==> config.mk <==
export PLATFORM = ihp-sg13g2
export DESIGN_NAME = program_loader
export DESIGN_NICKNAME = d
export VERILOG_FILES = /design/src/rtl/loader_pkg.sv /design/src/rtl/word_assembler.sv /design/src/rtl/program_loader.sv
export SDC_FILE = /design/constraint.sdc
export NUM_CORES = 1
export LEC_CHECK = 0
export BUFFER_PORTS_ARGS = -buffer_cell sg13g2_buf_2
export CORE_ASPECT_RATIO = 1.25
export CORE_MARGIN = 18
export CORE_UTILIZATION = 28
export DETAILED_ROUTE_END_ITERATION = 6
export GPL_ROUTABILITY_DRIVEN = 0
export PLACE_DENSITY = 0.55
export SLEW_MARGIN = 20
export SYNTH_ARGS = -nofsm -noshare
export SYNTH_HDL_FRONTEND = slang
export SYNTH_SLANG_ARGS = --single-unit
==> constraint.sdc <==
create_clock -name clk -period 1.7 [get_ports clk]
set_clock_uncertainty 0.15 [all_clocks]
set_input_delay 0.34 -clock clk [delete_from_list [all_inputs] [get_ports clk]]
set_output_delay 0.34 -clock clk [all_outputs]
set_load 0.01 [all_outputs]
==> src/rtl/loader_pkg.sv <==
// Shared definitions for the boot-time program loader.
//   loader_state_t     : the loader's FSM states
//   LOADER_FIELD_BYTES : bytes per stream field (count, payload word, checksum)
package loader_pkg;

  localparam int LOADER_FIELD_BYTES = 4;

  typedef enum logic [2:0] {
    HDR,
    CHECK,
    DATA,
    WRITE,
    CSUM,
    DONE,
    ERROR
  } loader_state_t;

endpackage

==> src/rtl/word_assembler.sv <==
// Collects a little-endian byte stream into 32-bit words.
// Ports:
//   clk, rst   : clock, asynchronous active-low reset
//   clear      : drop any partially collected word
//   accept     : a byte on data is consumed this cycle
//   data       : incoming byte
//   word_done  : high in the cycle the last byte of a word is accepted
//   word       : assembled word; valid while word_done is high
module word_assembler
  import loader_pkg::*;
(
  input  logic        clk,
  input  logic        rst,
  input  logic        clear,
  input  logic        accept,
  input  logic [7:0]  data,
  output logic        word_done,
  output logic [31:0] word
);

  logic [1:0]  cnt;
  logic [23:0] shift;

  // The final byte is not stored: it is combined straight from the input so
  // the caller sees the complete word in the same cycle it is accepted.
  assign word_done = accept && (cnt == 2'(LOADER_FIELD_BYTES - 1));
  assign word      = {data, shift};

  // Bytes enter at the top of the shift register, so after three accepts the
  // first byte sits in the least-significant position.
  always_ff @(posedge clk or negedge rst) begin
    if (!rst) begin
      cnt   <= '0;
      shift <= '0;
    end else if (clear) begin
      cnt   <= '0;
      shift <= '0;
    end else if (accept) begin
      cnt   <= cnt + 2'd1;
      shift <= {data, shift[23:8]};
    end
  end

endmodule

==> src/rtl/program_loader.sv <==
// Boot-time program loader. Parses a byte stream of
//   word count N, N payload words, XOR checksum (all little-endian, 4 bytes)
// and writes the payload into main memory, then releases the core.
// Ports:
//   clk, rst                 : clock, asynchronous active-low reset
//   in_valid/in_data/in_ready: byte stream handshake
//   restart                  : re-arm from DONE or ERROR
//   mem_wr_en/addr/data      : registered memory write port, one-cycle strobe
//   busy                     : load in progress
//   done                     : load verified
//   error                    : load rejected, sticky until restart or reset
//   core_run                 : core may fetch and execute
module program_loader
  import loader_pkg::*;
#(
  parameter int unsigned          ADDR_W    = 32,
  parameter logic [ADDR_W-1:0]    BASE_ADDR = '0,
  parameter int unsigned          MAX_WORDS = 1024
) (
  input  logic              clk,
  input  logic              rst,
  input  logic              in_valid,
  input  logic [7:0]        in_data,
  output logic              in_ready,
  input  logic              restart,
  output logic              mem_wr_en,
  output logic [ADDR_W-1:0] mem_wr_addr,
  output logic [31:0]       mem_wr_data,
  output logic              busy,
  output logic              done,
  output logic              error,
  output logic              core_run
);

  localparam int IDX_W = $clog2(MAX_WORDS + 1);

  // The highest write address must stay inside the address space.
  if ((64'(BASE_ADDR) + 64'(MAX_WORDS) * 64'd4) > (64'd1 << ADDR_W)) begin : g_addr_range
    $fatal(1, "program_loader: BASE_ADDR + 4*MAX_WORDS overflows ADDR_W");
  end

  loader_state_t    state, next_state;
  logic             armed;
  logic [31:0]      count;
  logic [IDX_W-1:0] idx;
  logic [31:0]      csum;
  logic             accept;
  logic             asm_clear;
  logic             word_done;
  logic [31:0]      word;
  logic             rearm;

  // armed holds the handshake off while reset is applied and for the state
  // register's first cycle, so in_ready/busy come up one edge after release.
  assign in_ready  = armed && (state inside {HDR, DATA, CSUM});
  assign busy      = armed && (state inside {HDR, CHECK, DATA, WRITE, CSUM});
  assign done      = (state == DONE);
  assign core_run  = (state == DONE);
  assign error     = (state == ERROR);
  assign accept    = in_valid && in_ready;
  assign rearm     = restart && (state inside {DONE, ERROR});
  assign asm_clear = rearm;

  word_assembler u_asm (
    .clk       (clk),
    .rst       (rst),
    .clear     (asm_clear),
    .accept    (accept),
    .data      (in_data),
    .word_done (word_done),
    .word      (word)
  );

  // State register plus the handshake enable flop.
  always_ff @(posedge clk or negedge rst) begin
    if (!rst) begin
      state <= HDR;
      armed <= 1'b0;
    end else begin
      state <= next_state;
      armed <= 1'b1;
    end
  end

  // Next-state decode. Restart only matters once a load has finished, either
  // way; during a load it is deliberately ignored.
  always_comb begin
    next_state = state;
    case (state)
      HDR:   if (word_done) next_state = CHECK;
      CHECK: begin
        if (count == 32'd0 || count > MAX_WORDS) next_state = ERROR;
        else                                     next_state = DATA;
      end
      DATA:  if (word_done) next_state = WRITE;
      WRITE: begin
        if ((32'(idx) + 32'd1) < count) next_state = DATA;
        else                            next_state = CSUM;
      end
      CSUM: begin
        if (word_done) next_state = (word == csum) ? DONE : ERROR;
      end
      DONE:    if (restart) next_state = HDR;
      ERROR:   if (restart) next_state = HDR;
      default: next_state = HDR;
    endcase
  end

  // Datapath: header latch, word index, running checksum and the registered
  // write port. The strobe is raised for exactly the WRITE cycle, and the
  // checksum folds in the word being written during that same cycle.
  always_ff @(posedge clk or negedge rst) begin
    if (!rst) begin
      count       <= '0;
      idx         <= '0;
      csum        <= '0;
      mem_wr_en   <= 1'b0;
      mem_wr_addr <= '0;
      mem_wr_data <= '0;
    end else begin
      mem_wr_en <= (state == DATA) && word_done;
      if (rearm) begin
        idx  <= '0;
        csum <= '0;
      end
      if (state == HDR && word_done) begin
        count <= word;
      end
      if (state == DATA && word_done) begin
        mem_wr_addr <= BASE_ADDR + (ADDR_W'(idx) << 2);
        mem_wr_data <= word;
      end
      if (state == WRITE) begin
        idx  <= idx + IDX_W'(1);
        csum <= csum ^ mem_wr_data;
      end
    end
  end

endmodule

==> ihp-sg13g2_excerpts/config.mk <==
# Some lines of ihp-sg13g2/config.mk
# The design's config.mk overrides what is set with ?=.
export DONT_USE_CELLS += \
sg13g2_lgcp_1 \
sg13g2_sighold \
sg13g2_slgcp_1 \
sg13g2_dfrbp_2
export IO_PLACER_V ?= Metal2
export IO_PLACER_H ?= Metal3
export CORE_MARGIN ?= 17.5
export PLACE_DENSITY ?= 0.65
export MIN_ROUTING_LAYER    ?= Metal2
export MAX_ROUTING_LAYER    ?= Metal5
==> ihp-sg13g2_excerpts/tech.lef <==
# Some lines of ihp-sg13g2/lef/sg13g2_tech.lef
LAYER Metal1
  TYPE ROUTING ;
  DIRECTION HORIZONTAL ;
  PITCH 0.42 ;
  WIDTH 0.16 ;
END Metal1
LAYER Metal2
  TYPE ROUTING ;
  DIRECTION VERTICAL ;
  PITCH 0.48 ;
  WIDTH 0.20 ;
END Metal2
LAYER Metal3
  TYPE ROUTING ;
  DIRECTION HORIZONTAL ;
  PITCH 0.42 ;
  WIDTH 0.20 ;
END Metal3
LAYER Metal4
  TYPE ROUTING ;
  DIRECTION VERTICAL ;
  PITCH 0.48 ;
  WIDTH 0.20 ;
END Metal4
LAYER Metal5
  TYPE ROUTING ;
  DIRECTION HORIZONTAL ;
  PITCH 0.42 ;
  WIDTH 0.20 ;
END Metal5
# Some lines of ihp-sg13g2/lef/sg13g2_stdcell.lef
SITE CoreSite
  CLASS CORE ;
  SIZE 0.48 BY 3.78 ;
END CoreSite
==> ihp-sg13g2_excerpts/setRC.tcl <==
# Some lines of ihp-sg13g2/setRC.tcl
# Resistance in kohm and capacitance in pF, per um of wire. Final timing uses extracted values instead.
set_layer_rc -layer Metal2 -resistance 2.53519E-03 -capacitance 1.69121E-04
set_layer_rc -layer Metal3 -resistance 1.54329E-03 -capacitance 1.82832E-04
set_layer_rc -layer Metal4 -resistance 6.31424E-04 -capacitance 1.66454E-04
set_layer_rc -layer Metal5 -resistance 6.84051E-04 -capacitance 8.57431E-05
set_wire_rc -signal -resistance 2.07259E-03 -capacitance 1.73072E-04
set_wire_rc -clock -resistance 2.48603E-03 -capacitance 1.44812E-04
==> ihp-sg13g2_excerpts/cells.lib <==
/* Parts of the Liberty data used for synthesis and timing (excerpt, values as in the source).
   Cells: for some kinds of gate, the type with the most instances after synthesis (run 1). It also
   covers part of the worst setup path after layout (run 1). Some of that path's arcs have their
   delay table, with only the index points near the path's slews and loads. Where several tables fit
   an arc's edges, the slowest sets its delay; tables that set no delay on this path are left out.
   The other tables are samples, cut to their first index points. Everything else is left out. */
/* ihp-sg13g2/lib/sg13g2_stdcell_typ_1p20V_25C.lib */
library (sg13g2_stdcell_typ_1p20V_25C) {
  delay_model : table_lookup;
  capacitive_load_unit (1,pf);
  leakage_power_unit : "1pW";
  time_unit : "1ns";
  voltage_unit : "1V";
  nom_temperature : 25;
  nom_voltage : 1.2;
  operating_conditions (sg13g2_stdcell_typ_1p20V_25C) {
    process : 1;
    temperature : 25;
    voltage : 1.2;
  }
  power_lut_template (POWER_7x7ds1) {
    variable_1 : input_transition_time;
    variable_2 : total_output_net_capacitance;
  }
  lu_table_template (TIMING_DELAY_7x7ds1) {
    variable_1 : input_net_transition;
    variable_2 : total_output_net_capacitance;
  }
  power_lut_template (passive_POWER_7x1ds1) {
    variable_1 : input_transition_time;
  }
  cell (sg13g2_a221oi_1) {
    area : 14.5152;
    pin (Y) {
      direction : "output";
      function : "!((A1*A2)+(B1*B2)+C1)";
      max_capacitance : 0.3;
      timing () {
        related_pin : "A1";
        timing_sense : negative_unate;
        timing_type : combinational;
        when : "(A2 * B1 * !B2 * !C1)";
        cell_rise (TIMING_DELAY_7x7ds1) {
          index_1 ("0.0186, 0.0966, 0.174");
          index_2 ("0.001, 0.0234");
          values ( \
            "0.10679, 0.30735", \
            "0.135137, 0.3378", \
            "0.154811, 0.360753" \
          );
        }
      }
    }
    pin (A1) {
      direction : "input";
      capacitance : 0.00296655;
      rise_capacitance : 0.00294125;
      fall_capacitance : 0.00299185;
    }
    pin (A2) {
      direction : "input";
      capacitance : 0.00300247;
      rise_capacitance : 0.00305076;
      fall_capacitance : 0.00295419;
    }
    pin (B1) {
      direction : "input";
      capacitance : 0.00292453;
      rise_capacitance : 0.00291621;
      fall_capacitance : 0.00293285;
    }
    pin (B2) {
      direction : "input";
      capacitance : 0.00302059;
      rise_capacitance : 0.00308525;
      fall_capacitance : 0.00295594;
    }
    pin (C1) {
      direction : "input";
      capacitance : 0.0028559;
      rise_capacitance : 0.00293337;
      fall_capacitance : 0.00277843;
    }
  }
  cell (sg13g2_and4_2) {
    area : 16.3296;
    pin (X) {
      direction : "output";
      function : "(A*B*C*D)";
      max_capacitance : 0.6;
      timing () {
        related_pin : "D";
        timing_sense : positive_unate;
        timing_type : combinational;
        cell_rise (TIMING_DELAY_7x7ds1) {
          index_1 ("0.0966, 0.174");
          index_2 ("0.001, 0.0468");
          values ( \
            "0.1966, 0.295924", \
            "0.218312, 0.318436" \
          );
        }
      }
    }
    pin (A) {
      direction : "input";
      capacitance : 0.00237367;
      rise_capacitance : 0.00236495;
      fall_capacitance : 0.0023824;
    }
    pin (B) {
      direction : "input";
      capacitance : 0.00249258;
      rise_capacitance : 0.00253172;
      fall_capacitance : 0.00245345;
    }
    pin (C) {
      direction : "input";
      capacitance : 0.00249039;
      rise_capacitance : 0.00253879;
      fall_capacitance : 0.00244199;
    }
    pin (D) {
      direction : "input";
      capacitance : 0.0024971;
      rise_capacitance : 0.00255491;
      fall_capacitance : 0.00243929;
    }
  }
  cell (sg13g2_buf_1) {
    area : 7.2576;
    cell_leakage_power : 110.317;
    pin (X) {
      direction : "output";
      function : "A";
      max_capacitance : 0.3;
      timing () {
        related_pin : "A";
        timing_sense : positive_unate;
        timing_type : combinational;
        cell_rise (TIMING_DELAY_7x7ds1) {
          index_1 ("0.0186, 0.0966, 0.174");
          index_2 ("0.001, 0.0234");
          values ( \
            "0.0497009, 0.115315", \
            "0.0829743, 0.149228", \
            "0.103788, 0.170779" \
          );
        }
      }
    }
    pin (A) {
      direction : "input";
      capacitance : 0.00226339;
      rise_capacitance : 0.00229273;
      fall_capacitance : 0.00223405;
    }
  }
  cell (sg13g2_dfrbpq_1) {
    area : 48.9888;
    cell_leakage_power : 510.516;
    pin (Q) {
      direction : "output";
      function : "IQ";
      max_capacitance : 0.3;
      timing () {
        related_pin : "CLK";
        timing_sense : non_unate;
        timing_type : rising_edge;
        cell_rise (TIMING_DELAY_7x7ds1) {
          index_1 ("0.0186, 0.0966");
          index_2 ("0.001, 0.0234, 0.039, 0.0648");
          values ( \
            "0.156312, 0.221556, 0.264872, 0.336742", \
            "0.193883, 0.259702, 0.303134, 0.374646" \
          );
        }
      }
    }
    pin (CLK) {
      direction : "input";
      capacitance : 0.00276968;
      rise_capacitance : 0.00296935;
      fall_capacitance : 0.00253673;
      internal_power () {
        rise_power (passive_POWER_7x1ds1) {
          index_1 ("0.0186, 0.0966, 0.174");
          values ( \
            "0.0110468, 0.0106605, 0.0106869" \
          );
        }
      }
    }
    pin (D) {
      direction : "input";
      capacitance : 0.00141962;
      rise_capacitance : 0.00140953;
      fall_capacitance : 0.00142972;
    }
    pin (RESET_B) {
      direction : "input";
      capacitance : 0.00508666;
      rise_capacitance : 0.00509659;
      fall_capacitance : 0.00507838;
    }
    ff (IQ,IQN) {
      clear : "RESET_B'";
      clocked_on : "CLK";
      next_state : "D";
    }
  }
  cell (sg13g2_mux2_1) {
    area : 18.144;
    cell_leakage_power : 246.339;
    pin (X) {
      direction : "output";
      function : "(!S*A0)+(S*A1)";
      max_capacitance : 0.3;
      internal_power () {
        related_pin : "S";
        rise_power (POWER_7x7ds1) {
          index_1 ("0.0186, 0.0966, 0.174");
          index_2 ("0.001, 0.0234, 0.039");
          values ( \
            "0.00907677, 0.00945737, 0.00948487", \
            "0.00898543, 0.00934673, 0.00940513", \
            "0.00895423, 0.00924473, 0.00930633" \
          );
        }
      }
    }
    pin (A0) {
      direction : "input";
      capacitance : 0.00278055;
      rise_capacitance : 0.00282301;
      fall_capacitance : 0.00273808;
    }
    pin (A1) {
      direction : "input";
      capacitance : 0.00288461;
      rise_capacitance : 0.0029269;
      fall_capacitance : 0.00284232;
    }
    pin (S) {
      direction : "input";
      capacitance : 0.00505031;
      rise_capacitance : 0.00509659;
      fall_capacitance : 0.00500403;
    }
  }
  cell (sg13g2_nand2_1) {
    area : 7.2576;
    cell_leakage_power : 81.2456;
    pin (Y) {
      direction : "output";
      function : "!(A*B)";
      max_capacitance : 0.3;
    }
    pin (A) {
      direction : "input";
      capacitance : 0.00288593;
      rise_capacitance : 0.00292764;
      fall_capacitance : 0.00284422;
    }
    pin (B) {
      direction : "input";
      capacitance : 0.00297812;
      rise_capacitance : 0.00309603;
      fall_capacitance : 0.0028602;
    }
  }
  cell (sg13g2_nand3_1) {
    area : 9.072;
    pin (Y) {
      direction : "output";
      function : "!(A*B*C)";
      max_capacitance : 0.3;
      timing () {
        related_pin : "C";
        timing_sense : negative_unate;
        timing_type : combinational;
        cell_fall (TIMING_DELAY_7x7ds1) {
          index_1 ("0.0186, 0.0966");
          index_2 ("0.001, 0.0234");
          values ( \
            "0.0571511, 0.192513", \
            "0.0828929, 0.223763" \
          );
        }
      }
    }
    pin (A) {
      direction : "input";
      capacitance : 0.00287977;
      rise_capacitance : 0.00291574;
      fall_capacitance : 0.0028438;
    }
    pin (B) {
      direction : "input";
      capacitance : 0.00300949;
      rise_capacitance : 0.00311491;
      fall_capacitance : 0.00290407;
    }
    pin (C) {
      direction : "input";
      capacitance : 0.00297917;
      rise_capacitance : 0.00310025;
      fall_capacitance : 0.00285809;
    }
  }
  cell (sg13g2_nor2_1) {
    area : 7.2576;
    cell_leakage_power : 82.9235;
    pin (Y) {
      direction : "output";
      function : "!(A+B)";
      max_capacitance : 0.3;
    }
    pin (A) {
      direction : "input";
      capacitance : 0.00304068;
      rise_capacitance : 0.00301218;
      fall_capacitance : 0.00306918;
    }
    pin (B) {
      direction : "input";
      capacitance : 0.00291906;
      rise_capacitance : 0.00299277;
      fall_capacitance : 0.00284534;
    }
  }
  cell (sg13g2_nor4_1) {
    area : 10.8864;
    pin (Y) {
      direction : "output";
      function : "!(A+B+C+D)";
      max_capacitance : 0.3;
      timing () {
        related_pin : "D";
        timing_sense : negative_unate;
        timing_type : combinational;
        cell_rise (TIMING_DELAY_7x7ds1) {
          index_1 ("0.0186, 0.0966");
          index_2 ("0.001, 0.0234");
          values ( \
            "0.0712824, 0.340684", \
            "0.0957404, 0.36616" \
          );
        }
      }
    }
    pin (A) {
      direction : "input";
      capacitance : 0.00298675;
      rise_capacitance : 0.0029524;
      fall_capacitance : 0.00302109;
    }
    pin (B) {
      direction : "input";
      capacitance : 0.003003;
      rise_capacitance : 0.00299387;
      fall_capacitance : 0.00301212;
    }
    pin (C) {
      direction : "input";
      capacitance : 0.00297233;
      rise_capacitance : 0.00298617;
      fall_capacitance : 0.00295848;
    }
    pin (D) {
      direction : "input";
      capacitance : 0.00283259;
      rise_capacitance : 0.00292446;
      fall_capacitance : 0.00274073;
    }
  }
  cell (sg13g2_o21ai_1) {
    area : 9.072;
    pin (Y) {
      direction : "output";
      function : "!((A1+A2)*B1)";
      max_capacitance : 0.3;
      timing () {
        related_pin : "B1";
        timing_sense : negative_unate;
        timing_type : combinational;
        when : "(!A1 * A2)";
        cell_fall (TIMING_DELAY_7x7ds1) {
          index_1 ("0.0966, 0.174, 0.3294");
          index_2 ("0.001, 0.0234, 0.039");
          values ( \
            "0.0513187, 0.164905, 0.230136", \
            "0.0623565, 0.198658, 0.268314", \
            "0.0764785, 0.250706, 0.332275" \
          );
        }
      }
    }
    pin (A1) {
      direction : "input";
      capacitance : 0.00337155;
      rise_capacitance : 0.00346418;
      fall_capacitance : 0.00327892;
    }
    pin (A2) {
      direction : "input";
      capacitance : 0.0033406;
      rise_capacitance : 0.00352754;
      fall_capacitance : 0.00315366;
    }
    pin (B1) {
      direction : "input";
      capacitance : 0.00320963;
      rise_capacitance : 0.00329962;
      fall_capacitance : 0.00311964;
    }
  }
}
The excerpt's cells in the synthesized netlist (run 1)
Instances and area: dfrbpq_1 (count 149, area of all instances 7299.3 um^2); mux2_1 (count 71, area of all instances 1288.2 um^2); nand2_1 (count 56, area of all instances 406.4 um^2); nor2_1 (count 55, area of all instances 399.2 um^2); buf_1 (count 40, area of all instances 290.3 um^2); o21ai_1 (count 33, area of all instances 299.4 um^2); nor4_1 (count 14, area of all instances 152.4 um^2); nand3_1 (count 9, area of all instances 81.6 um^2); a221oi_1 (count 7, area of all instances 101.6 um^2); and4_2 (count 1, area of all instances 16.3 um^2); other types (25) (count 238, area of all instances 2802.3 um^2); total (count 673, area of all instances 13137.2 um^2).

Worst setup path after layout (run 1), arc by arc
Loads are pin plus wire capacitance. Wire resistance can move a delay away from a plain table lookup.

Kind: flip-flop to flip-flop. Launch clock arrival: 0.3722 ns.

Arc by arc: dfrbpq_1 (arc CLK -> Q, transitions rise -> rise, wire delay to the input 0.0000 ns, input slew 0.0255 ns, fanout 7, load 0.0283 pF, cell delay 0.2385 ns); and4_2 (arc D -> X, transitions rise -> rise, wire delay to the input 0.0002 ns, input slew 0.1205 ns, fanout 4, load 0.0210 pF, cell delay 0.2466 ns); buf_1 (arc A -> X, transitions rise -> rise, wire delay to the input 0.0004 ns, input slew 0.0752 ns, fanout 3, load 0.0148 pF, cell delay 0.1146 ns); a21oi_1 (arc A2 -> Y, transitions rise -> fall, wire delay to the input 0.0002 ns, input slew 0.0692 ns, fanout 1, load 0.0050 pF, cell delay 0.0803 ns); nor4_1 (arc D -> Y, transitions fall -> rise, wire delay to the input 0.0001 ns, input slew 0.0690 ns, fanout 1, load 0.0049 pF, cell delay 0.1339 ns); o21ai_1 (arc B1 -> Y, transitions rise -> fall, wire delay to the input 0.0000 ns, input slew 0.1440 ns, fanout 1, load 0.0048 pF, cell delay 0.0797 ns); o21ai_1 (arc A1 -> Y, transitions fall -> rise, wire delay to the input 0.0000 ns, input slew 0.0596 ns, fanout 1, load 0.0044 pF, cell delay 0.1059 ns); nand3_1 (arc C -> Y, transitions rise -> fall, wire delay to the input 0.0000 ns, input slew 0.0912 ns, fanout 2, load 0.0107 pF, cell delay 0.1416 ns); a221oi_1 (arc A1 -> Y, transitions fall -> rise, wire delay to the input 0.0001 ns, input slew 0.1103 ns, fanout 1, load 0.0033 pF, cell delay 0.1593 ns).

Arrival time: 1.6737 ns. Required time: 1.7806 ns. Path slack: 0.1068 ns.

==> results of run 1 <==
-- registers in the layout, indices dropped and copies added (netlist names), 2 cells and up --
name,count
count,32
csum,32
mem_wr_data,32
u_asm.shift,24
idx,11
mem_wr_addr,11
state,3
u_asm.cnt,2
-- what timing repair did --
item / 4_1_cts / 5_1_grt
endpoints found under the setup margin: 0 / 18
resized for setup: 0 / 3
setup buffers: 0 / 2
-- cell families (layout without fill, tap and decap cells) --
group           Yosys count  in the layout
simple gates            191            191
flops                   149            149
buf+inv                 103            289
compound gates           89             89
mux                      71             71
xor+xnor                 68             68
other cells               2             22
-- cell usage after synthesis (all sizes together) (16+ instances only) --
cell type and count:
nand2 58, a22oi 24, nor2 55, nand4 17
buf 64, o21ai 33, mux2 71, xnor2 33
nor4 16, a21oi 20, dfrbpq 149, inv 39
xor2 35
-- layer usage --
| layer | share of wire (%) | wire length, um | track usage, % |
|---|---|---|---|
| Metal3 | 42 | 11100 | 8.58 |
| Metal5 | 0.0038 | 1 | 0 |
| Metal4 | 1.5 | 390 | 0 |
| Metal2 | 56 | 14600 | 14.0 |
-- area by class of cell --
| class | count | area, sq um | share of cell area [%] |
|---|---|---|---|
| Timing Repair Buffer | 190 | 1670 | 10.6 |
| Multi-Input combinational cell | 419 | 4860 | 30.8 |
| Clock buffer | 49 | 1500 | 9.54 |
| Clock inverter | 11 | 59.9 | 0.380 |
| Sequential cell | 149 | 7300 | 46.3 |
| Tie cell | 22 | 160 | 1.01 |
| Inverter | 39 | 212 | 1.35 |
-- per-stage QoR --
step	hold slack, ns	worst slack (ns)	power [mW]
5_1_grt	0.0678	0.00637	15.7
4_1_cts	0.0533	0.0764	15.0
3_5_place_dp	0.126	0.0438	10.9
2_1_floorplan	0.138	0.220	9.71
6_report	0.0762	0.107	14.9
3_3_place_gp	0.123	0.0505	10.9
-- worst max path at each step --
stage,start,depth (start not counted),end
after floorplan,idx[0]$_DFFE_PN0P_,9,state[2]$_DFFE_PN0P_
after global placement,in_valid,9,mem_wr_addr[8]$_DFFE_PN0P_
after detailed placement,in_data[1],10,state[1]$_DFFE_PN0P_
after CTS,state[1]$_DFFE_PN0P_,7,count[29]$_DFFE_PN0P_
after global routing,idx[3]$_DFFE_PN0P_,8,state[2]$_DFFE_PN0P_
final,idx[3]$_DFFE_PN0P_,8,state[2]$_DFFE_PN0P_
-- power by group through the flow --
| stage | combinational [mW] | sequential (mW) | clock [mW] |
|---|---|---|---|
| floorplan | 2.22 | 7.49 | 0 |
| global placement | 3.27 | 7.63 | 0 |
| detailed placement | 3.30 | 7.65 | 0 |
| CTS | 3.31 | 7.62 | 4.08 |
| global route | 3.67 | 7.74 | 4.25 |
| finish | 3.25 | 7.59 | 4.04 |
-- worst register-to-register path: cells and delay by family, from the launching register on --
family	cells	stage delay, ns
AOI/OAI and AO/OA	4	0.43
DFF	1	0.24
and+or+nand+nor	3	0.52
buffers and inverters	1	0.11
-- cells in the final DEF (no fill, tap or decap), drive strengths merged --
master and instances:
inv 50, xor2 35, buf 239, a21oi 20
tielo 21, or3 2, mux2 71, and4 3
nand2b 6, xnor2 33, a22oi 24, nand3 9
or2 2, nand2 58, nor2b 6, nor4 16
o21ai 33, nand4 17, a21o 5, and2 4
and3 2, a221oi 7, dfrbpq 149, nand3b 2
nor3 9, tiehi 1, nor2 55
==> metrics.txt, run 1 <==
# TYPE chip_impl_metric gauge
chip_impl_metric{name="synth_cell_type_count",unit=""} 35
chip_impl_metric{name="well_taps",unit=""} 0
chip_impl_metric{name="die_height",unit="um"} 278
chip_impl_info{name="failed_checks",value="fanout limit"} 1
chip_impl_metric{name="yosysWarningCount",unit=""} 1
chip_impl_metric{name="grt_pass1_wl",unit="um"} 39800
chip_impl_info{name="synthDominantAreaCellType",value="dfrbpq_1"} 1
chip_impl_metric{name="fin_util",unit="%"} 34.2
chip_impl_metric{name="worst-path-buf-inv",unit=""} 1
chip_impl_metric{name="synth_xor_xnor_area_share",unit="%"} 7.51
chip_impl_metric{name="area_share_of_the_largest_cell_type_after_synthesis",unit="%"} 55.6
chip_impl_metric{name="mean_routed_wirelength_per_cell",unit="um"} 29.7
chip_impl_metric{name="rows",unit=""} 63
chip_impl_metric{name="drt_first_iter_violations",unit=""} 243
chip_impl_metric{name="power_per_cell_area",unit="mW/mm^2"} 944
chip_impl_metric{name="grtUsageTotal",unit="%"} 5.52
chip_impl_metric{name="min_delay_path_depth",unit=""} 3
chip_impl_info{name="combinational_family_with_the_most_area_after_synthesis",value="simple AND/OR/NAND/NOR gates"} 1
chip_impl_metric{name="detail_route.wirelength",unit="um"} 26100
chip_impl_metric{name="floorplan.io_pins",unit=""} 82
chip_impl_metric{name="core_region_area",unit="sq mm"} 0.0461
chip_impl_metric{name="sw_frac_of_total",unit="%"} 24.6
chip_impl_metric{name="synth_mux_area_share",unit="%"} 9.81
chip_impl_info{name="crit_type",value="register to register"} 1
chip_impl_metric{name="power.switching",unit="mW"} 3.66
chip_impl_info{name="r2r-start",value="idx[3]$_DFFE_PN0P_"} 1
chip_impl_metric{name="tritoncts.num_buffers",unit=""} 49
chip_impl_metric{name="seq_area_frac_synth",unit="%"} 55.6
chip_impl_metric{name="final.setup.tns",unit="ns"} 0
chip_impl_info{name="worst_r2r_endpoint",value="state[2]$_DFFE_PN0P_"} 1
chip_impl_info{name="unrepaired_setup_endpoints_after_global_routing",value="no"} 1
chip_impl_metric{name="achievable-frequency",unit="MHz"} 628
chip_impl_metric{name="worstPathArrival",unit="ns"} 1.67
chip_impl_info{name="largest_cells_by_area_after_synthesis",value="dfrbpq_1 (56%), mux2_1 (9.8%), xor2_1 (3.9%)"} 1
chip_impl_metric{name="tritoncts_num_sinks",unit=""} 149
chip_impl_metric{name="critical_path_required",unit="ns"} 1.78
chip_impl_metric{name="final_design_area_no_fill",unit="sq mm"} 0.0158
chip_impl_metric{name="clk_pin_slew_worst_paths",unit="ns"} 0.03
chip_impl_metric{name="detail_route.vias_per_cell",unit=""} 5.94
chip_impl_metric{name="post_route_cells_drive_above_1_share",unit="%"} 17.0
chip_impl_metric{name="slew_headroom",unit="%"} 88.5
chip_impl_metric{name="max-clock-path-buffers",unit=""} 3
chip_impl_metric{name="p_int",unit="mW"} 11.2
chip_impl_metric{name="grt-ovfl-total",unit=""} 0
chip_impl_metric{name="timing.final.hold_violations",unit=""} 0
chip_impl_metric{name="synth_compound_area_share",unit="%"} 6.90
chip_impl_metric{name="vdd.ir_drop.worst",unit="mV"} 15.9
chip_impl_metric{name="post_synth_inst_count",unit=""} 673
chip_impl_metric{name="setup_viol",unit=""} 0
chip_impl_metric{name="cts_hold_repair.buffers",unit=""} 0
chip_impl_metric{name="floorplan.die.width",unit="um"} 230
chip_impl_metric{name="ant_nets",unit=""} 0
chip_impl_metric{name="max-cap-violations",unit=""} 0
chip_impl_info{name="status",value="finished with violations"} 1
chip_impl_metric{name="path_max_fanout",unit=""} 7
chip_impl_info{name="crit_path_frequent_cell",value="o21ai_1"} 1
chip_impl_metric{name="htreeDepth",unit=""} 5
chip_impl_metric{name="fin_cells",unit=""} 879
chip_impl_metric{name="pwr-share-seq",unit="%"} 51.0
chip_impl_metric{name="dr.pass1.iters",unit=""} 4
chip_impl_metric{name="yosys.area_share.simple",unit="%"} 12.7
chip_impl_metric{name="antenna_found_initial",unit=""} 0
chip_impl_metric{name="comb_power_share",unit="%"} 21.8
chip_impl_metric{name="maximum_number_of_pins_on_one_net_before_global_route_repair",unit=""} 17
chip_impl_metric{name="reg2reg_setup_slack",unit="ns"} 0.11
chip_impl_metric{name="area_after_dpl",unit="sq mm"} 0.0142
chip_impl_metric{name="final_critical_path_share_of_the_clock_period",unit="%"} 93.7
chip_impl_metric{name="syn_avg_cell_area",unit="sq um"} 19.5
chip_impl_metric{name="cellLeakagePower",unit="nW"} 1990
chip_impl_metric{name="die_area",unit="sq mm"} 0.0639
chip_impl_metric{name="start_util",unit="%"} 28.5
chip_impl_info{name="cpLargestDelayFamily",value="simple AND/OR/NAND/NOR gates"} 1
chip_impl_metric{name="crit_path_max_incr_delay",unit="ns"} 0.25
chip_impl_metric{name="worst_pin_slew",unit="ns"} 0.289
chip_impl_metric{name="area_delta_synth_final",unit="%"} 20.0
chip_impl_info{name="critical-path-slowest-cell",value="and4_2"} 1
chip_impl_metric{name="min_period",unit="ns"} 1.59
chip_impl_metric{name="num-fill-cells",unit=""} 2949
chip_impl_info{name="worst_hold_path.endpoint",value="state[2]$_DFFE_PN0P_"} 1
chip_impl_metric{name="synth_seq_cells",unit=""} 149
chip_impl_info{name="min-delay-path-class",value="input pin to register"} 1
chip_impl_info{name="cts_tree",value="built"} 1
chip_impl_info{name="synth_ff_type",value="dfrbpq_1"} 1
chip_impl_info{name="crit_path_start_kind",value="register"} 1
chip_impl_info{name="worst_hold_startpoint",value="restart"} 1
chip_impl_metric{name="remaining_drc_errors",unit=""} 0
chip_impl_metric{name="timing.final.max_slew_violations",unit=""} 0
chip_impl_metric{name="fanout_violations",unit=""} 1
chip_impl_metric{name="number_of_global_route_vias_before_repair",unit=""} 5583
chip_impl_metric{name="clock_latency",unit="ns"} 0.38
chip_impl_metric{name="r2r.worst_path.cells",unit=""} 8
chip_impl_info{name="critical_path.endpoint_type",value="register"} 1
chip_impl_metric{name="syn-cell-area",unit="sq mm"} 0.0131
chip_impl_info{name="worstPathCellList",value="and4_2 -> buf_1 -> a21oi_1 -> nor4_1 -> o21ai_1 -> o21ai_1 -> nand3_1 -> a221oi_1"} 1
chip_impl_info{name="root_buffer",value="buf_8"} 1
chip_impl_metric{name="nNetsFinal",unit=""} 882
chip_impl_metric{name="antenna_diode_instance_count",unit=""} 0
chip_impl_metric{name="numPortBuffers",unit=""} 60
chip_impl_metric{name="share_clk_of_total_power",unit="%"} 27.1
chip_impl_metric{name="via_count",unit=""} 5223
chip_impl_metric{name="dpl.cell_count",unit=""} 817
chip_impl_metric{name="final_hpwl_from_detailed_placement",unit="um"} 20200
No activity file was read; power rests on OpenSTA's default activity.
==> run 2: changes to the inputs <==
--- a/config.mk
+++ b/config.mk
@@ -5,14 +5,17 @@
 export SDC_FILE = /design/constraint.sdc
 export NUM_CORES = 1
 export LEC_CHECK = 0
+export ABC_AREA = 1
 export BUFFER_PORTS_ARGS = -buffer_cell sg13g2_buf_2
 export CORE_ASPECT_RATIO = 1.25
 export CORE_MARGIN = 18
 export CORE_UTILIZATION = 28
+export CTS_BUF_LIST = sg13g2_buf_2 sg13g2_buf_4 sg13g2_buf_8
 export DETAILED_ROUTE_END_ITERATION = 6
 export GPL_ROUTABILITY_DRIVEN = 0
-export PLACE_DENSITY = 0.55
+export PLACE_DENSITY = 0.56
 export SLEW_MARGIN = 20
 export SYNTH_ARGS = -nofsm -noshare
 export SYNTH_HDL_FRONTEND = slang
+export SYNTH_HIERARCHICAL = 1
 export SYNTH_SLANG_ARGS = --single-unit
==> metrics.txt, run 2 <==
# TYPE chip_impl_metric gauge
chip_impl_info{name="status",value="finished with violations"} 1
chip_impl_info{name="failed_checks",value="fanout limit"} 1
chip_impl_metric{name="area_delta_synth_final",unit="%"} 21.5
chip_impl_metric{name="numPortBuffers",unit=""} 60
chip_impl_info{name="largest_cells_by_area_after_synthesis",value="dfrbpq_1 (58%), nand2_1 (9.3%), o21ai_1 (7.9%)"} 1
chip_impl_info{name="synth_ff_type",value="dfrbpq_1"} 1
chip_impl_info{name="root_buffer",value="buf_8"} 1
chip_impl_metric{name="p_int",unit="mW"} 8.74
chip_impl_metric{name="multi_input_area",unit="sq mm"} 0.00445
chip_impl_metric{name="timing.final.max_slew_violations",unit=""} 0
chip_impl_metric{name="die_area",unit="sq mm"} 0.0620
chip_impl_metric{name="worstPathArrival",unit="ns"} 1.71
chip_impl_metric{name="route.layer.metal2.wl",unit="um"} 14900
chip_impl_info{name="crit_path_frequent_cell",value="nand2_2"} 1
chip_impl_metric{name="via_count",unit=""} 5647
chip_impl_info{name="critical_path.endpoint_type",value="register"} 1
chip_impl_metric{name="power.switching",unit="mW"} 2.88
chip_impl_info{name="synthDominantAreaCellType",value="dfrbpq_1"} 1
chip_impl_metric{name="cts_hold_repair.buffers",unit=""} 0
chip_impl_metric{name="post_route_cells_drive_above_1_share",unit="%"} 17.5
chip_impl_metric{name="synth_cell_type_count",unit=""} 33
chip_impl_metric{name="path_max_fanout",unit=""} 3
chip_impl_info{name="cts_tree",value="built"} 1
chip_impl_metric{name="max-clock-path-buffers",unit=""} 3
chip_impl_metric{name="grt_pass1_wl",unit="um"} 41100
chip_impl_metric{name="well_taps",unit=""} 0
chip_impl_info{name="cpLargestDelayFamily",value="simple AND/OR/NAND/NOR gates"} 1
chip_impl_metric{name="worst_pin_slew",unit="ns"} 0.264
chip_impl_metric{name="clk_pin_slew_worst_paths",unit="ns"} 0.03
chip_impl_metric{name="final.setup.tns",unit="ns"} 0
chip_impl_metric{name="seq_area_frac_synth",unit="%"} 57.5
chip_impl_metric{name="core_region_area",unit="sq mm"} 0.0445
chip_impl_metric{name="min_period",unit="ns"} 1.68
chip_impl_metric{name="worst-path-buf-inv",unit=""} 1
chip_impl_info{name="layout_commonest_cell",value="nand2_1"} 1
chip_impl_metric{name="grt-ovfl-total",unit=""} 0
chip_impl_metric{name="dpl.cell_count",unit=""} 916
chip_impl_metric{name="ant_nets",unit=""} 0
chip_impl_metric{name="timing.final.ws_setup",unit="ns"} 0.0175
chip_impl_info{name="critical-path-slowest-cell",value="dfrbpq_2"} 1
chip_impl_metric{name="fin_cells",unit=""} 1000
chip_impl_metric{name="drt_first_iter_violations",unit=""} 221
chip_impl_metric{name="achievable-frequency",unit="MHz"} 594
chip_impl_metric{name="nNetsFinal",unit=""} 1003
chip_impl_info{name="final_cell_mix",value="nand2_1 (155), dfrbpq_1 (145), o21ai_1 (111)"} 1
chip_impl_metric{name="area_share_of_the_largest_cell_type_after_synthesis",unit="%"} 57.5
chip_impl_metric{name="fin_util",unit="%"} 34.6
chip_impl_metric{name="final_hpwl_from_detailed_placement",unit="um"} 21300
chip_impl_metric{name="htreeDepth",unit=""} 5
chip_impl_metric{name="power_per_cell_area",unit="mW/mm^2"} 754
chip_impl_info{name="largest_registers",value="count: 32 flops, csum: 32 flops, mem_wr_data: 32 flops"} 1
chip_impl_metric{name="critical_path_required",unit="ns"} 1.73
chip_impl_metric{name="comb_power_share",unit="%"} 20.2
chip_impl_metric{name="number_of_global_route_vias_before_repair",unit=""} 5824
chip_impl_metric{name="floorplan.io_pins",unit=""} 82
chip_impl_metric{name="antenna_diode_instance_count",unit=""} 0
chip_impl_metric{name="syn-cell-area",unit="sq mm"} 0.0127
chip_impl_metric{name="metal4WireLength",unit="um"} 813
chip_impl_metric{name="fanout_violations",unit=""} 1
chip_impl_metric{name="remaining_drc_errors",unit=""} 0
chip_impl_metric{name="syn_avg_cell_area",unit="sq um"} 16.2
chip_impl_info{name="worstPathCellList",value="nand2_2 -> nor2b_2 -> nand4_1 -> buf_2 -> o21ai_1 -> nand2_1 -> a22oi_1 -> nand2_2 -> nand2_2 -> nand2_2 -> nand2_2 -> nand2_2 -> nand2_2 -> nand3_1 -> a21oi_2"} 1
chip_impl_metric{name="antenna_found_initial",unit=""} 0
chip_impl_metric{name="synth_seq_cells",unit=""} 149
chip_impl_info{name="synthTopCellsByCount",value="nand2_1 (163), dfrbpq_1 (149), o21ai_1 (111)"} 1
chip_impl_metric{name="sw_frac_of_total",unit="%"} 24.8
chip_impl_metric{name="area_after_dpl",unit="sq mm"} 0.0139
chip_impl_metric{name="tritoncts_num_sinks",unit=""} 149
chip_impl_metric{name="final_critical_path_share_of_the_clock_period",unit="%"} 99.0
chip_impl_metric{name="maximum_number_of_pins_on_one_net_before_global_route_repair",unit=""} 17
chip_impl_metric{name="die_height",unit="um"} 274
chip_impl_metric{name="vdd.ir_drop.worst",unit="mV"} 11.8
chip_impl_metric{name="detail_route.vias_per_cell",unit=""} 5.65
chip_impl_info{name="crit_path_start_kind",value="register"} 1
chip_impl_metric{name="pwr-share-seq",unit="%"} 52.1
chip_impl_metric{name="share_clk_of_total_power",unit="%"} 27.7
chip_impl_metric{name="mean_routed_wirelength_per_cell",unit="um"} 27.2
chip_impl_metric{name="floorplan.die.width",unit="um"} 226
chip_impl_metric{name="num-fill-cells",unit=""} 2895
chip_impl_metric{name="cellLeakagePower",unit="nW"} 1900
chip_impl_metric{name="final_design_area_no_fill",unit="sq mm"} 0.0154
chip_impl_metric{name="yosysWarningCount",unit=""} 4
chip_impl_info{name="crit_type",value="register to register"} 1
chip_impl_metric{name="rows",unit=""} 62
chip_impl_metric{name="tritoncts.num_buffers",unit=""} 49
chip_impl_metric{name="start_util",unit="%"} 28.5
chip_impl_metric{name="dr_wl_metal3",unit="um"} 11500
chip_impl_info{name="unrepaired_setup_endpoints_after_global_routing",value="yes"} 1
chip_impl_metric{name="dr.pass1.iters",unit=""} 4
chip_impl_info{name="min-delay-path-class",value="input pin to register"} 1
chip_impl_metric{name="regArea",unit="sq mm"} 0.00731
chip_impl_metric{name="max-cap-violations",unit=""} 0
chip_impl_metric{name="post_synth_inst_count",unit=""} 785
chip_impl_metric{name="timing.final.hold_violations",unit=""} 0
chip_impl_metric{name="dpl_worst_slack",unit="ns"} -0.0772
chip_impl_metric{name="slew_headroom",unit="%"} 89.5
chip_impl_metric{name="grtUsageTotal",unit="%"} 5.83
chip_impl_metric{name="setup_viol",unit=""} 0
chip_impl_metric{name="crit_path_max_incr_delay",unit="ns"} 0.20
chip_impl_metric{name="clock_latency",unit="ns"} 0.31
chip_impl_metric{name="detail_route.wirelength",unit="um"} 27200
chip_impl_info{name="post-synth-top-count-cell",value="nand2_1"} 1
-- run 2: cell count changes after synthesis, sizes merged, moves of 5 or more --
cell    previous run  this run
nand2             58       169
o21ai             33       111
mux2              71         0
inv               39        94
nand3              9        27
xnor2             33        19
a22oi             24        11
a21oi             20         8
nand4             17         5
a221oi             7         1
buf               64        59
-- run 2: timing repair --
| item | 4_1_cts | 5_1_grt |
|---|---|---|
| setup buffers | 25 | 3 |
| resized for setup | 4 | 19 |
| pin swaps | 8 | 11 |
| setup endpoints to repair | 2 | 72 |
| cloned | 0 | 0 |
-- run 2: power groups by stage --
stage / clock network, mW / registers, mW / logic [mW]
finish: 3.22 / 6.06 / 2.34
global route: 3.42 / 6.12 / 2.63
CTS: 3.26 / 6.05 / 2.32
detailed placement: 0 / 6.08 / 2.22
global placement: 0 / 6.08 / 2.20
floorplan: 0 / 6.00 / 1.35
-- run 2: cells by family (layout without fill, tap and decap cells) --
kind of cell | count (synthesis) | after routing | share of synthesized area [%]
xor gates and xnor gates | 58 | 58 | 6.64
DFF | 149 | 149 | 57.5
buffers and inverters | 153 | 348 | 7.68
and+or+nand+nor | 291 | 291 | 18.2
other | 2 | 22 | 0.114
AOI/OAI and AO/OA | 132 | 132 | 9.80
-- run 2: layout make-up --
class,instances,share of cell area (%)
tie cells,22,1.04
flip-flops and latches,149,47.4
repair buffers,194,11.4
clock inverters,11,0.389
clock buffers,49,7.50
multi-input cells,481,28.9
inverters,94,3.38
-- run 2: metal layers --
layer,up-vias,part of all wire (%),GRT usage [%]
Metal2,2531,55,14.9
Metal3,104,42,9.00
Metal1,3012,-,-
Metal4,0,3.0,0
Metal5,-,0,0
-- run 2: final timing paths --
path,from,end,slack (ns),depth (start not counted)
setup / recovery,idx[0]$_DFFE_PN0P_,state[2]$_DFFE_PN0P_,0.02,15
hold / removal,in_data[3],u_asm/shift[19]$_DFFE_PN0P_,0.08,3
setup reg to reg,idx[0]$_DFFE_PN0P_,state[2]$_DFFE_PN0P_,0.02,15
hold reg to reg,mem_wr_addr[11]$_DFFE_PN0P_,mem_wr_addr[11]$_DFFE_PN0P_,0.14,2
max in group asynchronous,rst,csum[6]$_DFFE_PN0P_,0.54,5
min in group asynchronous,rst,mem_wr_data[17]$_DFFE_PN0P_,0.28,2
-- run 2: metrics by stage --
| stage | power [mW] | hold WS [ns] |
|---|---|---|
| global placement | 8.28 | 0.129 |
| global route | 12.2 | 0.0632 |
| floorplan | 7.35 | 0.118 |
| CTS | 11.6 | 0.0642 |
| detailed placement | 8.30 | 0.131 |
| finish | 11.6 | 0.0848 |
-- run 2: worst reg2reg max path: stages (launching register included) --
cell      delay [ns]
dfrbpq_2        0.20
nand2_2         0.06
nor2b_2         0.07
nand4_1         0.14
buf_2           0.13
o21ai_1         0.15
nand2_1         0.10
a22oi_1         0.10
nand2_2         0.07
nand2_2         0.05
nand2_2         0.05
nand2_2         0.03
nand2_2         0.04
nand2_2         0.04
nand3_1         0.09
a21oi_2         0.09
